--- src/rtl/sym_timing_rec.sv ---
// Early/late-gate symbol timing recovery: picks one on-time sample per OSF-sample period,
// accumulates |late|-|early| over a window and nudges the sampling phase by +/-1.
module sym_timing_rec #(
  parameter int OSF    = 20,
  parameter int WI     = 18,
  parameter int WO     = 16,
  parameter int WIN    = 16,
  parameter int THRESH = 1024,
  parameter int LOCK_N = 4,
  parameter int P_INIT = OSF / 2
) (
  input  logic                   clk,
  input  logic                   rst,
  input  logic signed [WI-1:0]   i_in,
  input  logic signed [WI-1:0]   q_in,
  input  logic                   iq_val_i,
  output logic signed [WO-1:0]   i_sym,
  output logic signed [WO-1:0]   q_sym,
  output logic                   sym_val_o,
  output logic [$clog2(OSF)-1:0] phase_o,
  output logic                   lock_o
);

  localparam int PW  = $clog2(OSF);
  localparam int EW  = WI + 2;
  localparam int AW  = EW + $clog2(WIN);
  localparam int WCW = (WIN > 1) ? $clog2(WIN) : 1;
  localparam int QW  = $clog2(LOCK_N + 1);
  localparam int SH  = WI - WO;

  localparam logic [WI:0]            RND     = (WI+1)'(1) << (SH - 1);
  localparam logic signed [WO-1:0]   SYM_MAX = {1'b0, {(WO-1){1'b1}}};
  localparam logic signed [WO-1:0]   SYM_MIN = {1'b1, {(WO-1){1'b0}}};
  localparam logic signed [AW-1:0]   THR_P   = AW'(THRESH);
  localparam logic signed [AW-1:0]   THR_N   = -THR_P;

  typedef enum logic {SEARCH = 1'b0, LOCKED = 1'b1} state_t;
  state_t state_reg, state_next;

  logic [PW-1:0]        cnt_reg, p_reg, p_next, dec_pt;
  logic signed [WI-1:0] smp [2];
  logic signed [WI-1:0] d1_reg [2];
  logic signed [WI-1:0] d2_reg [2];
  logic signed [WO-1:0] sym_reg [2];
  logic signed [WO-1:0] rnd [2];
  logic                 sym_val_reg;
  logic signed [AW-1:0] acc_reg, acc_sum;
  logic [WCW-1:0]       win_reg;
  logic                 pend_up_reg, pend_dn_reg, skip_reg;
  logic [QW-1:0]        quiet_reg, quiet_inc;
  logic [WI:0]          mag_late, mag_early;
  logic signed [EW-1:0] err;
  logic                 last, hit, dec, win_end, apply, step_up, step_dn;

  // |I|+|Q| without wrap: the most negative input maps to 2^(WI-1)
  function automatic logic [WI:0] mag_f(input logic signed [WI-1:0] a,
                                        input logic signed [WI-1:0] b);
    logic [WI-1:0] aa, ab;
    aa = a[WI-1] ? $unsigned(-a) : $unsigned(a);
    ab = b[WI-1] ? $unsigned(-b) : $unsigned(b);
    return {1'b0, aa} + {1'b0, ab};
  endfunction

  assign smp[0] = i_in;
  assign smp[1] = q_in;

  generate
    for (genvar gi = 0; gi < 2; gi++) begin : g_round
      logic signed [WI:0] biased;
      logic signed [WO:0] trunc;
      assign biased  = {d1_reg[gi][WI-1], d1_reg[gi]} + RND;
      assign trunc   = (WO+1)'(biased >>> SH);
      assign rnd[gi] = (trunc[WO] != trunc[WO-1]) ? (trunc[WO] ? SYM_MIN : SYM_MAX)
                                                  : trunc[WO-1:0];
    end
  endgenerate

  assign mag_late  = mag_f(i_in, q_in);
  assign mag_early = mag_f(d2_reg[0], d2_reg[1]);
  assign err       = $signed({1'b0, mag_late}) - $signed({1'b0, mag_early});
  assign acc_sum   = acc_reg + AW'(err);
  assign step_up   = acc_sum > THR_P;
  assign step_dn   = acc_sum < THR_N;

  assign dec_pt  = (p_reg == PW'(OSF - 1)) ? '0 : p_reg + PW'(1);
  assign last    = (cnt_reg == PW'(OSF - 1));
  assign hit     = iq_val_i && (cnt_reg == dec_pt);
  // A +1 step out of p=OSF-2 moves the decision from the last sample to the very next one;
  // skip_reg suppresses that back-to-back decision so each period yields one symbol.
  assign dec     = hit && !skip_reg;
  assign win_end = dec && (win_reg == WCW'(WIN - 1));
  assign apply   = iq_val_i && last && (pend_up_reg || pend_dn_reg);
  assign quiet_inc = (quiet_reg == QW'(LOCK_N)) ? quiet_reg : quiet_reg + QW'(1);

  always_comb begin
    p_next = p_reg;
    if (apply) begin
      if (pend_up_reg)
        p_next = (p_reg == PW'(OSF - 1)) ? '0 : p_reg + PW'(1);
      else
        p_next = (p_reg == '0) ? PW'(OSF - 1) : p_reg - PW'(1);
    end
  end

  always_ff @(posedge clk or negedge rst) begin
    if (!rst) begin
      cnt_reg     <= '0;
      p_reg       <= PW'(P_INIT);
      acc_reg     <= '0;
      win_reg     <= '0;
      pend_up_reg <= 1'b0;
      pend_dn_reg <= 1'b0;
      skip_reg    <= 1'b0;
      quiet_reg   <= '0;
      sym_val_reg <= 1'b0;
      for (int k = 0; k < 2; k++) begin
        d1_reg[k]  <= '0;
        d2_reg[k]  <= '0;
        sym_reg[k] <= '0;
      end
    end else begin
      sym_val_reg <= dec;
      if (iq_val_i) begin
        cnt_reg <= last ? '0 : cnt_reg + PW'(1);
        p_reg   <= p_next;
        for (int k = 0; k < 2; k++) begin
          d1_reg[k] <= smp[k];
          d2_reg[k] <= d1_reg[k];
        end
      end
      if (dec) begin
        for (int k = 0; k < 2; k++) sym_reg[k] <= rnd[k];
        acc_reg <= win_end ? '0 : acc_sum;
        win_reg <= win_end ? '0 : win_reg + WCW'(1);
      end
      // a window closing on the same cycle a step is applied re-arms the next step
      if (win_end) begin
        pend_up_reg <= step_up;
        pend_dn_reg <= step_dn;
        quiet_reg   <= (step_up || step_dn) ? '0 : quiet_inc;
      end else if (apply) begin
        pend_up_reg <= 1'b0;
        pend_dn_reg <= 1'b0;
      end
      if (apply && pend_up_reg && dec)
        skip_reg <= 1'b1;
      else if (hit && skip_reg)
        skip_reg <= 1'b0;
    end
  end

  always_ff @(posedge clk or negedge rst) begin
    if (!rst) state_reg <= SEARCH;
    else      state_reg <= state_next;
  end

  always_comb begin
    state_next = state_reg;
    if (win_end) begin
      if (step_up || step_dn)
        state_next = SEARCH;
      else if (quiet_inc == QW'(LOCK_N))
        state_next = LOCKED;
    end
  end

  assign i_sym     = sym_reg[0];
  assign q_sym     = sym_reg[1];
  assign sym_val_o = sym_val_reg;
  assign phase_o   = p_reg;
  assign lock_o    = (state_reg == LOCKED);

endmodule

--- config.mk ---
export PLATFORM = asap7
export DESIGN_NAME = sym_timing_rec
export DESIGN_NICKNAME = d
export VERILOG_FILES = /design/src/rtl/sym_timing_rec.sv
export SDC_FILE = /design/constraint.sdc
export NUM_CORES = 1
export LEC_CHECK = 0
export ABC_AREA = 1
export BUFFER_PORTS_ARGS = -buffer_cell BUFx4_ASAP7_75t_R
export CAP_MARGIN = 10
export CORE_AREA = 3 3 38.5 21
export CORNER = BC
export CTS_BUF_LIST = BUFx8_ASAP7_75t_R
export DETAILED_ROUTE_END_ITERATION = 10
export DIE_AREA = 0 0 41.5 24
export HOLD_SLACK_MARGIN = 10.0
export PLACE_DENSITY = 0.46
export SYNTH_ARGS = -nofsm -noshare
export SYNTH_HDL_FRONTEND = slang
export SYNTH_SLANG_ARGS = --single-unit
--- constraint.sdc ---
# times in ps, capacitances in fF
create_clock -name clk -period 925 [get_ports clk]
set_input_delay 92.5 -clock clk [delete_from_list [all_inputs] [get_ports clk]]
set_output_delay 92.5 -clock clk [all_outputs]
set_load 5 [all_outputs]
==> impl_metrics.ini, run 1 <==
[clocking]
cts.sinks = 150
path_clk_slew_ps = 15
postCtsSetupBuffers = 0
clock_latency_ps = 53
hold_buffers = 0
htree_levels = 4
cts_buffers = 17
cts.path.max_buffers = 2
post_cts_resized = 0
cts_tree = done
ctsRootBufferMaster = BUFx8

[critical_path]
worstReg2RegStart = d2_reg[0]
cp_slowest_stage_delay_ps = 59
crit_required_ps = 960
worstSetupPathType = in -> reg
reg2reg_setup_slack_ps = 200
critical_path.max_fanout = 6
end_kind = register
arrival_ps = 769
rr_worst_depth = 30
reg2reg_to = quiet_reg[2]
critPathLaunch = i_in[0]
worstSetupStartpointType = primary input
slowest_stage = FAx1

[logic_synthesis]
seq_area_frac_synth_pct = 30.4
synth_cells = 1467
synthSimpleGateAreaFrac_pct = 21.2
dominantRegCellSynth = DFFASRHQNx1
synth_area_per_cell_sq_um = 0.127
synth_comb_area_leader = compound AO/OA/AOI/OAI gates
synth_xor_xnor_area_share_pct = 13.1
synth_cell_type_count = 43
yosysWarnings = 1
synth_compound_area_share_pct = 22.6
async_reset_ff_share_pct = 100
yosysMostFrequentCell = INVx1
yosysTopAreaCell = DFFASRHQNx1
synthTopCellsByArea = DFFASRHQNx1 (30%), XOR2x2 (10%), NOR2x1 (9.1%)
synthAdderAreaFrac_pct = 4.87
synth_top_area_share_pct = 30.4
syn_area_sq_um = 187
synth_seq_cells = 150
netlist_top_cells_count = INVx1 (252), NOR2x1 (194), AO21x1 (157)

[routing]
wl_per_cell_microns = 2.24
avgViaCountPerCell = 6.72
first_pass_iters = 4
totalWireLength_microns = 4170
dr.first_iter.drc_count = 231
drc_errors = 0
num_vias = 12481
antenna_left = 0

[timing]
max_slew.worst_pin.slew_ps = 181
finClkSkew_ps = 4.58
hold_viol = 0
min_period_ps = 733
rsz0062_at_grt = false
setup_viol_count_final = 0
timing.final.ws_setup_ps = 192
max_freq_mhz = 1360
whs_ps = 38.0
final_max_slew_viol_count = 0
max_slew_margin_pct = 43.4
fin_tns_setup_ps = 0
fin_crit_sh_pct = 79.3

[hold_path]
hold_class = reg -> reg
min-delay-start = i_sym[4]
min_delay_path_depth = 1
min_to = i_sym[4]

[place]
dp_hpwl_microns = 3350
pre_cts_ws_ps = 137
port-buffer-count = 77
gp_congestion = 0.545
placed_cells = 1824

[grt]
grt_remaining_overflow = 0
grt.total_usage_pct = 5.09
grt_pass1_wl_microns = 6410
grt_pass1_vias = 11289
grt_max_degree = 103

[floorplanning]
io_pins = 78
core_sq_um = 622
row_count = 65
die_h_microns = 24
dieArea_sq_um = 996
initial_core_util_pct = 30.1
die_w_microns = 41.5

[cells_and_area]
fin_cells = 1857
drive_gt1_share_pct = 21.3
diodes = 0
syn_to_final_growth_pct = 11.8
nets = 1762

[run]
maxCapViolCount = 0

[status]
status = finished, final reports clean
## stage by stage
| step | cell area [sq um] | util [%] |
|---|---|---|
| 4_1_cts | 209 | 33.6 |
| 3_3_place_gp | 204 | 32.8 |
| 6_report | 209 | 33.6 |
| 2_1_floorplan | 193 | - |
| 3_5_place_dp | 204 | 32.8 |
| 5_1_grt | 209 | 33.6 |
## metal layers
| metal | GRT usage [%] | wire [microns] | vias to the layer above |
|---|---|---|---|
| M2 | 12.9 | 1990 | 7246 |
| M4 | 1.28 | 159 | 86 |
| M6 | 0 | 0 | 0 |
| M1 | - | - | 4843 |
| M7 | 0 | 0 | - |
| M3 | 9.02 | 1850 | 306 |
| M5 | 1.64 | 167 | 0 |
## final cells by class
cell class,instances,area (sq um)
Clock buffer,18,3.15
Clock inverter,14,1.66
Fill cell,3106,413
Inverter,264,11.8
Multi-Input combinational cell,1015,115
Sequential cell,150,56.9
Tap cell,163,4.75
Tie cell,150,6.56
Timing Repair Buffer,83,8.73
## how the worst max path moves through the flow
stage,endpoint,cells past startpoint
after floorplan,lock_o,32
after global placement,lock_o,33
after detailed placement,lock_o,33
after CTS,quiet_reg[2],33
after global routing,lock_o,30
final,quiet_reg[2],33
## cell usage in the layout (no fill, tap or decap), drive strengths merged, types with 28 or more instances in the layout
| cell type | instances |
|---|---|
| XOR2 | 119 |
| AND2 | 34 |
| AOI21 | 71 |
| OA21 | 28 |
| OAI21 | 99 |
| FA | 42 |
| TIEHI | 150 |
| AO21 | 158 |
| INV | 276 |
| NAND2 | 106 |
| DFFASRHQN | 150 |
| NOR2 | 198 |
| AND3 | 33 |
| XNOR2 | 33 |
| BUF | 101 |
## cells by family (layout without fill, tap and decap cells)
logic type / count (synthesis) / after routing
simple gates: 420 / 420
compound gates: 397 / 397
other cells: 1 / 150
buf+inv: 301 / 379
xor+xnor: 152 / 152
fa+ha+maj: 46 / 46
flops: 150 / 150
## critical path: cells and delay by family
| family | cells | cell delay (ps) |
|---|---|---|
| AND/OR/NAND/NOR | 16 | 298 |
| AO/OA/AOI/OAI | 9 | 133 |
| adder cells (fa/ha/maj) | 2 | 107 |
| XOR/XNOR | 2 | 67 |
| buffers and inverters | 4 | 63 |
Power of run 1 is not shown: default switching activity piles up to over one toggle a cycle in this logic, so the estimate is an artifact.
==> run 2, diff against run 1 <==
==> constraint.sdc (replaced) <==
# times in ps, capacitances in fF
create_clock -name clk -period 728 [get_ports clk]
set_input_delay 72.8 -clock clk [delete_from_list [all_inputs] [get_ports clk]]
set_output_delay 72.8 -clock clk [all_outputs]
set_load 5 [all_outputs]
==> run 2 against run 1 <==
Effect of this change: non-clock buffer count is 25 higher; die area unchanged; global-route usage hardly changed; via count down 0.66%; utilization increased by 0.50 points; sequential share of layout area down 0.40 points; design area up 1.5%; critical path depth increased by 1; first-iteration DRC count unchanged; wire length decreased by 0.41%; sequential cell count unchanged.
==> impl_metrics.ini, run 2 (synthesis results as in run 1) <==
[critical_path]
rr_worst_depth = 34
worstSetupStartpointType = register
slowest_stage = DFFASRHQNx1
reg2reg_setup_slack_ps = 37
worstSetupPathType = reg -> reg
end_kind = register
worstReg2RegStart = d2_reg[2]
critical_path.max_fanout = 5
reg2reg_to = quiet_reg[2]
cp_slowest_stage_delay_ps = 48
arrival_ps = 728
crit_required_ps = 765

[floorplanning]
dieArea_sq_um = 996
initial_core_util_pct = 30.1
die_w_microns = 41.5
die_h_microns = 24
core_sq_um = 622
io_pins = 78
row_count = 65

[timing]
hold_viol = 0
final_max_slew_viol_count = 0
max_slew.worst_pin.slew_ps = 186
min_period_ps = 691
setup_viol_count_final = 0
fin_crit_sh_pct = 94.9
rsz0062_at_grt = false
max_slew_margin_pct = 41.7
finClkSkew_ps = 5.37
max_freq_mhz = 1450

[cells_and_area]
nets = 1787
fin_area_sq_um = 212
final_cell_mix = INVx1 (252), NOR2x1 (194), AO21x1 (157)
syn_to_final_growth_pct = 13.4
layout_commonest_cell = INVx1
diodes = 0
drive_gt1_share_pct = 22.5

[clocking]
path_clk_slew_ps = 15
cts_tree = done
clock_latency_ps = 53
cts.sinks = 150
ctsRootBufferMaster = BUFx8
cts_buffers = 17
post_cts_resized = 0
htree_levels = 4
cts.path.max_buffers = 2

[place]
placed_cell_area_sq_um = 205
dp_hpwl_microns = 3350
port-buffer-count = 77
gp_congestion = 0.545

[routing]
num_vias = 12399
avgViaCountPerCell = 6.59
antenna_left = 0
dr.first_iter.drc_count = 231
totalWireLength_microns = 4150
first_pass_iters = 4
drc_errors = 0
wl_per_cell_microns = 2.20

[hold_path]
hold_class = in -> async

[grt]
grt_pass1_wl_microns = 6420
grt_remaining_overflow = 0
grt.total_usage_pct = 5.09
grt_max_degree = 119
grt_pass1_vias = 11337

[run]
maxCapViolCount = 0

[status]
status = finished, final reports clean
## run 2: cell count changes in the layout (fill, tap and decap cells not counted)
| cell | delta |
|---|---|
| INVx1 | -1 |
| BUFx8 | -1 |
| CKINVDCx5p33 | +2 |
| CKINVDCx6p67 | +1 |
| BUFx3 | +24 |
| BUFx16f | +1 |
| INVx4 | -1 |
| INVx2 | +1 |
| INVx3 | -1 |
## run 2: layout make-up
cell class,count,area [sq um]
Clock buffer,17,2.97
Clock inverter,15,2.51
Timing Repair Buffer,108,11.2
Multi-Input combinational cell,1015,115
Tap cell,163,4.75
Fill cell,3111,410
Tie cell,150,6.56
Sequential cell,150,56.9
Inverter,264,11.8
## run 2: through the flow
| step | hold WS [ps] | std cells | worst slack, ps | TNS, ps | utilization [%] |
|---|---|---|---|---|---|
| after global placement | 38.0 | 1838 | -14.2 | -48.1 | 33.0 |
| after detailed placement | 38.0 | 1838 | -21.0 | -77.7 | 33.0 |
| after global routing | 28.9 | 1882 | 1.23 | 0 | 34.1 |
| after CTS | 29.5 | 1870 | 12.2 | 0 | 33.9 |
| final | 31.5 | 1882 | 36.9 | 0 | 34.1 |
| after floorplan | 36.9 | 1616 | 36.3 | 0 | - |
## run 2: how the worst max path moves through the flow
stage | from | end | slack (ps) | cells past startpoint
finish | d2_reg[2] | quiet_reg[2] | 37 | 34
global route | d2_reg[0] | quiet_reg[2] | 1 | 34
CTS | d2_reg[0] | quiet_reg[2] | 12 | 33
detailed placement | i_in[1] | quiet_reg[1] | -21 | 34
global placement | i_in[1] | lock_o | -14 | 34
floorplan | i_in[1] | lock_o | 36 | 32
## run 2: timing repair
| item | 4_1_cts | 5_1_grt |
|---|---|---|
| setup buffers | 0 | 10 |
| endpoints found under the setup margin | 0 | 6 |
| hold buffers | 0 | 0 |
## run 2: worst max-delay path, delay by kind of cell, from the launching register on
family | cells | cell delay (ps)
compound gates | 9 | 137
buf+inv | 6 | 82
xor+xnor | 2 | 54
fa+ha+maj | 2 | 74
simple gates | 15 | 273
flops | 1 | 48
## run 2: metal layers
layer	vias up	global-route usage, %	wire length (microns)
M7	-	0	0
M6	0	0	0
M5	2	1.50	158
M4	99	1.37	181
M3	316	9.15	1870
M2	7086	12.8	1940
M1	4896	-	-
Power of run 2 is left out for the same reason.
==> run 3, diff against run 2 <==
--- a/config.mk
+++ b/config.mk
@@ -5,14 +5,13 @@
 export SDC_FILE = /design/constraint.sdc
 export NUM_CORES = 1
 export LEC_CHECK = 0
-export ABC_AREA = 1
 export BUFFER_PORTS_ARGS = -buffer_cell BUFx4_ASAP7_75t_R
 export CAP_MARGIN = 10
-export CORE_AREA = 3 3 38.5 21
+export CORE_AREA = 3 3 37.7 20.6
 export CORNER = BC
 export CTS_BUF_LIST = BUFx8_ASAP7_75t_R
 export DETAILED_ROUTE_END_ITERATION = 10
-export DIE_AREA = 0 0 41.5 24
+export DIE_AREA = 0 0 40.7 23.6
 export HOLD_SLACK_MARGIN = 10.0
 export PLACE_DENSITY = 0.46
 export SYNTH_ARGS = -nofsm -noshare
==> run 3 against run 2 <==
Effect of this change: clock skew grew 7.0 ps; die area down 3.6%; design area down 0.63%; register-to-register slack worse by 30 ps; fmax shrank 4.7%; synthesized cell count shrank 12%; sequential cell count unchanged; wire length is 2.4% higher; non-clock buffer count increased by 77; cell count is 6.0% lower; via count rose by 1.2%.
==> impl_metrics.ini, run 3 <==
[critical_path]
end_kind = register
worstReg2RegStart = d2_reg[2]
rr_worst_depth = 27
cp_slowest_stage_delay_ps = 55
worstSetupStartpointType = primary input
critical_path.max_fanout = 8
worstSetupPathType = in -> reg
reg2reg_to = lock_o
reg2reg_setup_slack_ps = 7
slowest_stage = FAx1
crit_required_ps = 763
arrival_ps = 760
crit_top_cell = OR3x1

[timing]
fin_crit_sh_pct = 99.6
final_max_slew_viol_count = 0
min_period_ps = 725
max_freq_mhz = 1380
finClkSkew_ps = 12.3
max_slew.worst_pin.slew_ps = 270
fin_tns_setup_ps = 0
setup_viol_count_final = 0
hold_viol = 0
max_slew_margin_pct = 15.7
rsz0062_at_grt = true

[logic_synthesis]
yosysTopAreaCell = DFFASRHQNx1
yosysMostFrequentCell = DFFASRHQNx1
seq_area_frac_synth_pct = 31.8
async_reset_ff_share_pct = 100
netlist_top_cells_count = DFFASRHQNx1 (150), INVx1 (132), XNOR2x2 (121)
synth_top_area_share_pct = 31.8
synth_cell_type_count = 49
synthTopCellsByArea = DFFASRHQNx1 (32%), XNOR2x2 (11%), AO21x1 (5.3%)
yosysWarnings = 1
synth_seq_cells = 150
synth_area_per_cell_sq_um = 0.139
syn_area_sq_um = 179
dominantRegCellSynth = DFFASRHQNx1
synth_cells = 1285

[hold_path]
hold_class = in -> async

[grt]
grt_pass1_vias = 11584
grt_remaining_overflow = 0
grt_max_degree = 96
grt_pass1_wl_microns = 6510
grt_util_m3_pct = 10.7
grt_use_m2_pct = 12.3
m4_usage_pct = 1.30
grt.busiest_layer = M2
grt.total_usage_pct = 5.30

[status]
status = finished, final reports clean

[clocking]
htree_levels = 4
cts.sinks = 150
cts_tree = done
cts_buffers = 17
cts.path.max_buffers = 2
ctsRootBufferMaster = BUFx8
path_clk_slew_ps = 14
clock_latency_ps = 59

[floorplanning]
row_count = 64
initial_core_util_pct = 29.8
die_w_microns = 40.7
dieArea_sq_um = 961
io_pins = 78
core_sq_um = 599
die_h_microns = 23.6

[cells_and_area]
drive_gt1_share_pct = 38.4
fin_util_pct = 35.2
fin_cells = 1769
nets = 1676
fin_area_sq_um = 211
final_cell_mix = DFFASRHQNx1 (150), TIEHIx1 (150), INVx1 (132)
diodes = 0
syn_to_final_growth_pct = 17.9

[place]
dp_hpwl_microns = 3380
placed_cells = 1726
gp_congestion = 0.546
port-buffer-count = 77
placed_cell_area_sq_um = 203

[routing]
antenna_left = 0
num_vias = 12553
avgViaCountPerCell = 7.10
wl_per_cell_microns = 2.40
dr.first_iter.drc_count = 273
first_pass_iters = 4
drc_errors = 0
totalWireLength_microns = 4250

[run]
maxCapViolCount = 0
[run 3: per-stage QoR]
step / worst slack, ps / hold WS [ps]
finish: 3.00 / 31.1
global route: -12.6 / 29.3
CTS: 3.17 / 31.5
detailed placement: -56.3 / 38.5
global placement: -48.4 / 38.3
floorplan: 0.250 / 36.9
[run 3: cell families (layout without fill, tap and decap cells)]
family	count (synthesis)	count (layout)	synth area share, %
xor+xnor	169	169	15.2
compound gates	326	326	21.3
other cells	1	150	0.0245
fa+ha+maj	57	57	5.90
flops	150	150	31.8
simple gates	406	406	20.7
buf+inv	176	350	5.11
[run 3: worst max-delay path, delay by kind of cell]
family                   cells  cell delay (ps)
AND/OR/NAND/NOR             12              264
AO/OA/AOI/OAI               11              258
adder cells (fa/ha/maj)      2              104
buffers and inverters        2               28
XOR/XNOR                     1               25
[run 3: worst max path at each step]
stage	to	startpoint	slack (ps)
floorplan	lock_o	i_in[2]	0.2
global placement	lock_o	i_in[0]	-48
detailed placement	lock_o	i_in[0]	-56
CTS	lock_o	d2_reg[2]	3
global route	lock_o	i_in[2]	-13
finish	lock_o	i_in[2]	3
[run 3: per-layer routing]
metal / share of wire, % / vias to the layer above / wire length [microns]
M3: 49 / 453 / 2090
M5: 3.4 / 0 / 146
M2: 42 / 7285 / 1780
M4: 5.3 / 104 / 226
M6: 0 / 0 / 0
M7: 0 / - / 0
M1: - / 4711 / -
[run 3: final cells by class]
class / count / area (sq um)
Fill cell: 2857 / 388
Tie cell: 150 / 6.56
Inverter: 133 / 5.83
Sequential cell: 150 / 56.9
Tap cell: 161 / 4.69
Clock buffer: 18 / 3.15
Multi-Input combinational cell: 958 / 114
Clock inverter: 14 / 2.27
Timing Repair Buffer: 185 / 17.7
[run 3: repair_timing]
item | 4_1_cts | 5_1_grt
pin swaps | 1 | 29
hold buffers | 0 | 0
setup endpoints to repair | 4 | 6
resized for setup | 0 | 19
setup buffers | 3 | 9
cloned | 0 | 0
Power of run 3 is left out for the same reason.
